===== src/rtl/multi_multiplier.sv =====
// Batch dispatcher for IEEE754 single-precision multiplication: NUM_UNITS operand pairs in, products out one per cycle in lane order.
// Build option MULT_PARALLEL_START_EN: start every unit on the acceptance edge instead of one unit per cycle.

module verilog_multiplier (
  input  logic        clk,
  input  logic        rst,
  input  logic        ready,
  input  logic [31:0] a,
  input  logic [31:0] b,
  output logic [31:0] res,
  output logic        done
);

  typedef enum logic [1:0] {
    U_IDLE = 2'd0,
    U_BUSY = 2'd1,
    U_DONE = 2'd2
  } ustate_t;

  ustate_t            st_r, st_n;
  logic [47:0]        acc_r, acc_n;
  logic [47:0]        mcand_r, mcand_n;
  logic [23:0]        mplier_r, mplier_n;
  logic               sign_r, sign_n;
  logic signed [9:0]  exp_r, exp_n;
  logic               special_r, special_n;
  logic [31:0]        res_r, res_n;
  logic [4:0]         tz_s;
  logic [32:0]        sp_s;
  logic [23:0]        ma_s, mb_s;

  // Index of the lowest set bit; multiplier trailing zeros are skipped, so latency depends on the operand.
  function automatic logic [4:0] tz24(input logic [23:0] m);
    logic [4:0] t;
    t = 5'd0;
    for (int i = 23; i >= 0; i--) begin
      if (m[i]) t = 5'(i);
      else      t = t;
    end
    return t;
  endfunction

  // Zero, infinity and NaN operands bypass the mantissa loop; subnormals are flushed to zero.
  function automatic logic [32:0] fp_special(input logic [31:0] x, input logic [31:0] y);
    logic xn, yn, xi, yi, xz, yz, s;
    logic [32:0] r;
    s  = x[31] ^ y[31];
    xn = (x[30:23] == 8'hFF) && (x[22:0] != 23'h0);
    yn = (y[30:23] == 8'hFF) && (y[22:0] != 23'h0);
    xi = (x[30:23] == 8'hFF) && (x[22:0] == 23'h0);
    yi = (y[30:23] == 8'hFF) && (y[22:0] == 23'h0);
    xz = (x[30:23] == 8'h00);
    yz = (y[30:23] == 8'h00);
    if (xn || yn || (xi && yz) || (xz && yi)) r = {1'b1, 32'h7FC00000};
    else if (xi || yi)                        r = {1'b1, s, 8'hFF, 23'h0};
    else if (xz || yz)                        r = {1'b1, s, 31'h0};
    else                                      r = {1'b0, 32'h0};
    return r;
  endfunction

  // Normalise a 48-bit mantissa product, round to nearest even, and saturate to inf / flush to zero.
  function automatic logic [31:0] fp_pack(input logic s, input logic signed [9:0] e, input logic [47:0] p);
    logic [22:0]       m;
    logic              g, st;
    logic signed [9:0] ex;
    logic [23:0]       mr;
    logic [31:0]       r;
    if (p[47]) begin
      m = p[46:24]; g = p[23]; st = |p[22:0]; ex = e + 10'sd1;
    end else begin
      m = p[45:23]; g = p[22]; st = |p[21:0]; ex = e;
    end
    mr = {1'b0, m} + {23'h0, (g & (st | m[0]))};
    if (mr[23]) ex = ex + 10'sd1;
    else        ex = ex;
    if (ex >= 10'sd255)   r = {s, 8'hFF, 23'h0};
    else if (ex <= 10'sd0) r = {s, 31'h0};
    else                   r = {s, ex[7:0], mr[22:0]};
    return r;
  endfunction

  assign ma_s = {1'b1, a[22:0]};
  assign mb_s = {1'b1, b[22:0]};
  assign tz_s = tz24(mb_s);
  assign sp_s = fp_special(a, b);
  assign res  = res_r;
  assign done = (st_r == U_DONE);

  // Unit sequencing: done is held while ready stays high, and drops one cycle after ready is released.
  always_comb begin
    st_n      = st_r;
    acc_n     = acc_r;
    mcand_n   = mcand_r;
    mplier_n  = mplier_r;
    sign_n    = sign_r;
    exp_n     = exp_r;
    special_n = special_r;
    res_n     = res_r;
    case (st_r)
      U_IDLE: begin
        if (ready) begin
          st_n      = U_BUSY;
          sign_n    = a[31] ^ b[31];
          exp_n     = $signed({2'b00, a[30:23]}) + $signed({2'b00, b[30:23]}) - 10'sd127;
          acc_n     = 48'h0;
          mcand_n   = {24'h0, ma_s} << tz_s;
          mplier_n  = mb_s >> tz_s;
          special_n = sp_s[32];
          res_n     = sp_s[31:0];
        end else begin
          st_n = U_IDLE;
        end
      end
      U_BUSY: begin
        if (special_r) begin
          st_n = U_DONE;
        end else begin
          acc_n    = acc_r + (mplier_r[0] ? mcand_r : 48'h0);
          mcand_n  = mcand_r << 1;
          mplier_n = mplier_r >> 1;
          if (mplier_r[23:1] == 23'h0) begin
            st_n  = U_DONE;
            res_n = fp_pack(sign_r, exp_r, acc_n);
          end else begin
            st_n = U_BUSY;
          end
        end
      end
      U_DONE: begin
        if (!ready) st_n = U_IDLE;
        else        st_n = U_DONE;
      end
      default: st_n = U_IDLE;
    endcase
  end

  // Unit state and datapath registers.
  always_ff @(posedge clk) begin
    if (rst) begin
      st_r      <= U_IDLE;
      acc_r     <= 48'h0;
      mcand_r   <= 48'h0;
      mplier_r  <= 24'h0;
      sign_r    <= 1'b0;
      exp_r     <= 10'sd0;
      special_r <= 1'b0;
      res_r     <= 32'h0;
    end else begin
      st_r      <= st_n;
      acc_r     <= acc_n;
      mcand_r   <= mcand_n;
      mplier_r  <= mplier_n;
      sign_r    <= sign_n;
      exp_r     <= exp_n;
      special_r <= special_n;
      res_r     <= res_n;
    end
  end

endmodule

module multi_multiplier #(
  parameter  int NUM_UNITS = 2,
  localparam int IDX_W     = (NUM_UNITS > 1) ? $clog2(NUM_UNITS) : 1
) (
  input  logic                     clk,
  input  logic                     rst,
  input  logic                     ready,
  input  logic [NUM_UNITS*32-1:0]  op1,
  input  logic [NUM_UNITS*32-1:0]  op2,
  output logic [31:0]              res,
  output logic                     res_valid,
  output logic [IDX_W-1:0]         res_idx,
  output logic                     done,
  output logic                     busy,
  output logic [2:0]               STATE
);

  typedef enum logic [2:0] {
    ST_START = 3'd0,
    ST_RUN   = 3'd1,
    ST_WAIT  = 3'd2,
    ST_RET   = 3'd3
  } state_t;

  localparam logic [IDX_W-1:0] LAST_IDX = IDX_W'(NUM_UNITS - 1);

  state_t                  state_r, state_n;
  logic [NUM_UNITS*32-1:0] op1_r, op2_r;
  logic [NUM_UNITS-1:0]    rdy_r, rdy_n;
  logic [NUM_UNITS-1:0]    capt_r, capt_n;
  logic [NUM_UNITS-1:0]    cap_en_s;
  logic [31:0]             result_r [NUM_UNITS];
  logic [IDX_W-1:0]        cnt_r, cnt_n;
  logic                    ld_ops_s;
  logic [31:0]             res_r, res_n;
  logic [IDX_W-1:0]        res_idx_r, res_idx_n;
  logic                    res_valid_r, res_valid_n;
  logic                    done_r, done_n;
  logic                    busy_r, busy_n;
  logic [31:0]             unit_res_s [NUM_UNITS];
  logic [NUM_UNITS-1:0]    unit_done_s;

  for (genvar g = 0; g < NUM_UNITS; g++) begin : g_unit
    verilog_multiplier u_mult (
      .clk   (clk),
      .rst   (rst),
      .ready (rdy_r[g]),
      .a     (op1_r[g*32 +: 32]),
      .b     (op2_r[g*32 +: 32]),
      .res   (unit_res_s[g]),
      .done  (unit_done_s[g])
    );
  end

  assign res       = res_r;
  assign res_valid = res_valid_r;
  assign res_idx   = res_idx_r;
  assign done      = done_r;
  assign busy      = busy_r;
  assign STATE     = state_r;

  // Next-state, unit start, capture and output-register values.
  always_comb begin
    state_n     = state_r;
    cnt_n       = cnt_r;
    rdy_n       = rdy_r;
    capt_n      = capt_r;
    cap_en_s    = '0;
    ld_ops_s    = 1'b0;
    res_n       = 32'h0;
    res_idx_n   = '0;
    res_valid_n = 1'b0;
    done_n      = 1'b0;
    case (state_r)
      ST_START: begin
        if (ready) begin
          ld_ops_s = 1'b1;
          capt_n   = '0;
          cnt_n    = '0;
          state_n  = ST_RUN;
`ifdef MULT_PARALLEL_START_EN
          rdy_n    = '1;
`else
          // Unit 0 starts on the acceptance edge so unit k starts k edges later.
          rdy_n    = '0;
          rdy_n[0] = 1'b1;
`endif
        end else begin
          state_n = ST_START;
        end
      end
      ST_RUN: begin
`ifdef MULT_PARALLEL_START_EN
        state_n = ST_WAIT;
        rdy_n   = '0;
`else
        if (cnt_r == LAST_IDX) begin
          state_n = ST_WAIT;
          rdy_n   = '0;
          cnt_n   = '0;
        end else begin
          cnt_n        = cnt_r + IDX_W'(1);
          rdy_n[cnt_n] = 1'b1;
        end
`endif
      end
      ST_WAIT: begin
        if (&capt_r) begin
          state_n     = ST_RET;
          cnt_n       = '0;
          res_n       = result_r[0];
          res_idx_n   = '0;
          res_valid_n = 1'b1;
          done_n      = 1'b1;
        end else begin
          for (int k = 0; k < NUM_UNITS; k++) begin
            if (unit_done_s[k] && !capt_r[k]) begin
              cap_en_s[k] = 1'b1;
              capt_n[k]   = 1'b1;
            end else begin
              cap_en_s[k] = 1'b0;
            end
          end
        end
      end
      ST_RET: begin
        if (cnt_r == LAST_IDX) begin
          state_n = ST_START;
          cnt_n   = '0;
        end else begin
          cnt_n       = cnt_r + IDX_W'(1);
          res_n       = result_r[cnt_n];
          res_idx_n   = cnt_n;
          res_valid_n = 1'b1;
          done_n      = 1'b1;
        end
      end
      default: begin
        state_n = ST_START;
        rdy_n   = '0;
        cnt_n   = '0;
        capt_n  = '0;
      end
    endcase
    busy_n = (state_n != ST_START);
  end

  // Controller state, operand/result storage and registered outputs.
  always_ff @(posedge clk) begin
    if (rst) begin
      state_r     <= ST_START;
      op1_r       <= '0;
      op2_r       <= '0;
      rdy_r       <= '0;
      capt_r      <= '0;
      cnt_r       <= '0;
      res_r       <= 32'h0;
      res_idx_r   <= '0;
      res_valid_r <= 1'b0;
      done_r      <= 1'b0;
      busy_r      <= 1'b0;
      for (int k = 0; k < NUM_UNITS; k++) result_r[k] <= 32'h0;
    end else begin
      state_r     <= state_n;
      rdy_r       <= rdy_n;
      capt_r      <= capt_n;
      cnt_r       <= cnt_n;
      res_r       <= res_n;
      res_idx_r   <= res_idx_n;
      res_valid_r <= res_valid_n;
      done_r      <= done_n;
      busy_r      <= busy_n;
      if (ld_ops_s) begin
        op1_r <= op1;
        op2_r <= op2;
      end else begin
        op1_r <= op1_r;
        op2_r <= op2_r;
      end
      for (int k = 0; k < NUM_UNITS; k++) begin
        if (cap_en_s[k]) result_r[k] <= unit_res_s[k];
        else             result_r[k] <= result_r[k];
      end
    end
  end

endmodule


===== config.mk =====
export PLATFORM = ihp-sg13g2
export DESIGN_NAME = multi_multiplier
export DESIGN_NICKNAME = d
export VERILOG_FILES = /design/src/rtl/multi_multiplier.sv
export SDC_FILE = /design/constraint.sdc
export NUM_CORES = 2
export LEC_CHECK = 0
export ABC_AREA = 1
export BUFFER_PORTS_ARGS = -buffer_cell sg13g2_buf_2
export CAP_MARGIN = 20
export CORE_ASPECT_RATIO = 1.25
export CORE_MARGIN = 24
export CORE_UTILIZATION = 45
export CTS_CLUSTER_SIZE = 7
export DETAILED_ROUTE_END_ITERATION = 16
export PLACE_DENSITY_LB_ADDON = 0.25
export SLEW_MARGIN = 20
export SYNTH_ARGS = -nofsm -noshare
export SYNTH_HDL_FRONTEND = slang
export SYNTH_SLANG_ARGS = --single-unit

===== constraint.sdc =====
create_clock -name clk -period 11.9 [get_ports clk]
set_input_delay 0.595 -clock clk [delete_from_list [all_inputs] [get_ports clk]]
set_output_delay 0.595 -clock clk [all_outputs]
set_load 0.05 [all_outputs]

==> results.sh <==
export IMPL_netlist_instances=5268
export IMPL_tns_ns=0
export IMPL_crit_fanout=8
export IMPL_grt_max_degree=17
export IMPL_grt_first_pass_wirelength_um=234000
export IMPL_die_width_um=396
export IMPL_overflow=0
export IMPL_rsz0062_at_grt="no"
export IMPL_io_buffers=168
export IMPL_synth_distinct_cells=37
export IMPL_cts_buffers=98
export IMPL_hold_path_class="flip-flop to flip-flop"
export IMPL_clock_path_buffers=3
export IMPL_cp_arrival_ns=6.47
export IMPL_cp_required_ns=12.12
export IMPL_start_util_pct=45.4
export IMPL_antenna_found_initial=0
export IMPL_die_area_mm2=0.191
export IMPL_finalPower_mw=6.02
export IMPL_htree_levels=4
export IMPL_power_density_mw_per_mm2=76.8
export IMPL_fin_crit_ns=6.25
export IMPL_switching_power_mw=1.49
export IMPL_period_share_pct=52.5
export IMPL_track_usage_pct=10.0
export IMPL_p_leak_nw=4790
export IMPL_synth_main_ff_cell="dfrbpq_1"
export IMPL_p_int_mw=4.52
export IMPL_setup_violations_final=0
export IMPL_io_pins=170
export IMPL_postLayoutCoreUtil_pct=52.3
export IMPL_clock_latency_ns=0.35
export IMPL_dp_hpwl_um=124000
export IMPL_holdBufCountCts=0
export IMPL_violations="fanout limit"
export IMPL_detail_route_antenna_nets=0
export IMPL_post_place_ws_ns=5.69
export IMPL_slew_headroom_pct=78.4
export IMPL_skew_ns=0.0176
export IMPL_root_buffer="buf_16"
export IMPL_first_iter_violations=2460
export IMPL_crit_path_start_kind="flip-flop"
export IMPL_antenna_cells=0
export IMPL_cts_sinks=566
export IMPL_postCtsSetupBuffers=0
export IMPL_power_frac_comb_pct=19.3
export IMPL_power_frac_clock_pct=33.5
export IMPL_power_frac_seq_pct=47.2
export IMPL_endpoint_kind="flip-flop"
export IMPL_status="complete, but fails checks"
export IMPL_drc=0
export IMPL_vias_per_cell=5.95
export IMPL_dieHeight_um=483
export IMPL_grt_pass1_vias=34800
export IMPL_worst_slew_pin_slew_ns=0.543
export IMPL_ctsResizeCount=0
export IMPL_drive_above_1_share_pct=6.37
export IMPL_fmax_ghz=0.160
export IMPL_rows=114
export IMPL_drv_cap=0
export IMPL_crit_slowest_cell="dfrbpq_1"
export IMPL_area_growth_syn_to_layout_pct=15.0
export IMPL_crit_buf_inv=13
export IMPL_path_class="flip-flop to flip-flop"
export IMPL_ys_warn_count=1
export IMPL_first_pass_iters=5
export IMPL_finalWorstSetupSlack_ns=5.65
export IMPL_tap_cell_count=0
export IMPL_routedWlPerCell_um=24.7
export IMPL_netlist_area_mm2=0.0682
export IMPL_nets=6221
export IMPL_tritoncts="done"
export IMPL_switching_share_pct=24.7
export IMPL_critPathMaxStageDelay_ns=0.22
export IMPL_synth_seq_cells=566
export IMPL_vdd_drop_max_mv=5.52
export IMPL_gp_congestion=0.542
export IMPL_wirelength_um=151000
export IMPL_clk_pin_slew_ns=0.03
export IMPL_critPathTopFamily="simple AND/OR/NAND/NOR gates"
export IMPL_ys_seq_area_share_pct=40.7
export IMPL_timing_critical_path_mode_cell="nand2_2"
export IMPL_slew_violations=0
export IMPL_num_vias=36300
export IMPL_hold_violations=0
export IMPL_core_mm2=0.150
export IMPL_drv_fanout=1
export IMPL_postSynthAreaPerCell_um2=12.9
## path summary, 6_finish.rpt
| check | start | end | slack [ns] | depth (start not counted) |
|---|---|---|---|---|
| setup / recovery | g_unit[0].u_mult.mplier_r[0] | g_unit[0].u_mult.res[1] | 5.65 | 57 |
| hold / removal | result_r[0][30] | result_r[0][30] | 0.29 | 2 |
| setup reg to reg | g_unit[0].u_mult.mplier_r[0] | g_unit[0].u_mult.res[1] | 5.65 | 57 |
| hold reg to reg | result_r[0][30] | result_r[0][30] | 0.29 | 2 |
## metrics by stage
stage	area (um2)	cells	hold WS (ns)
3_5_place_dp	73200	5990	0.283
6_report	78400	6104	0.286
5_1_grt	78400	6104	0.299
2_1_floorplan	72300	5833	0.266
4_1_cts	78400	6104	0.270
3_3_place_gp	73200	5990	0.278
## metal layers
layer   global-route usage, %  wire [um]
Metal3                   13.4      56000
Metal4                  0.465       7940
Metal5                      0         81
Metal2                   27.7      86800
## worst register-to-register path: cells and delay by family, from the launching register on
kind	cells	stage delay [ns]
buffers and inverters	13	1.96
AOI/OAI and AO/OA	2	0.24
and+or+nand+nor	42	3.69
DFF	1	0.22
## power groups by stage
stage          clock network, mW  registers (mW)  logic (mW)
6_report                    2.02            2.84        1.16
4_1_cts                     2.03            2.84        1.15
3_5_place_dp                   0            2.86        1.14
2_1_floorplan                  0            2.82       0.867
5_1_grt                     2.11            2.85        1.29
3_3_place_gp                   0            2.86        1.13
## layout make-up
type / count / area (um2)
Fill cell: 8899 / 71600
Multi-Input combinational cell: 3636 / 33300
Clock inverter: 1 / 5.44
Clock buffer: 113 / 5130
Tie cell: 567 / 4120
Sequential cell: 566 / 27700
Inverter: 641 / 3520
Timing Repair Buffer: 580 / 4510
## cell usage in the layout (no fill, tap or decap), types with 57 or more instances in the layout
cell type	instances
buf_16	113
nor2_1	450
xnor2_1	105
a21oi_1	631
tiehi	566
a221oi_1	112
nand2_2	67
xor2_1	57
inv_1	639
o21ai_1	588
nand3_1	188
a22oi_1	104
nor3_1	118
buf_2	168
dfrbpq_1	566
nand2_1	775
nand2b_1	162
buf_1	412
## cell families after synthesis
group | count (synthesis) | share of synthesized area [%]
xor gates and xnor gates | 162 | 3.45
AOI/OAI and AO/OA | 1457 | 20.7
buffers and inverters | 1064 | 10.4
DFF | 566 | 40.7
other | 2 | 0.0213
and+or+nand+nor | 1986 | 24.0
muxes | 31 | 0.825
## flip-flops by register name, indices dropped and copies added, names as in the netlist, 4 cells and up
register                cells
g_unit.u_mult.mcand_r      96
res                        32
g_unit.u_mult.res          64
g_unit.u_mult.exp_r        20
g_unit.u_mult.acc_r        96
g_unit.u_mult.mplier_r     48
op1_r                      64
g_unit.u_mult.st_r          4
result_r                   64
op2_r                      64
## Yosys cell counts, types with 19 or more instances
cell type / instances / area share (%)
a21o_1: 19 / 0.35
nor2_1: 450 / 4.8
buf_1: 380 / 4.0
and2_1: 24 / 0.32
inv_1: 638 / 5.1
nor2b_1: 51 / 0.68
nand2b_1: 162 / 2.2
o21ai_1: 588 / 7.8
nor3_2: 19 / 0.46
a221oi_1: 112 / 2.4
nand4_1: 51 / 0.81
mux2_1: 31 / 0.83
xnor2_1: 105 / 2.2
nor4_1: 42 / 0.67
nand2_2: 67 / 1.1
nand3_1: 188 / 2.5
nand2_1: 775 / 8.3
xor2_1: 57 / 1.2
nor3_1: 118 / 1.6
a22oi_1: 104 / 1.7
dfrbpq_1: 566 / 41
a21oi_1: 631 / 8.4
Note: power is estimated with default switching activity, not from simulation.
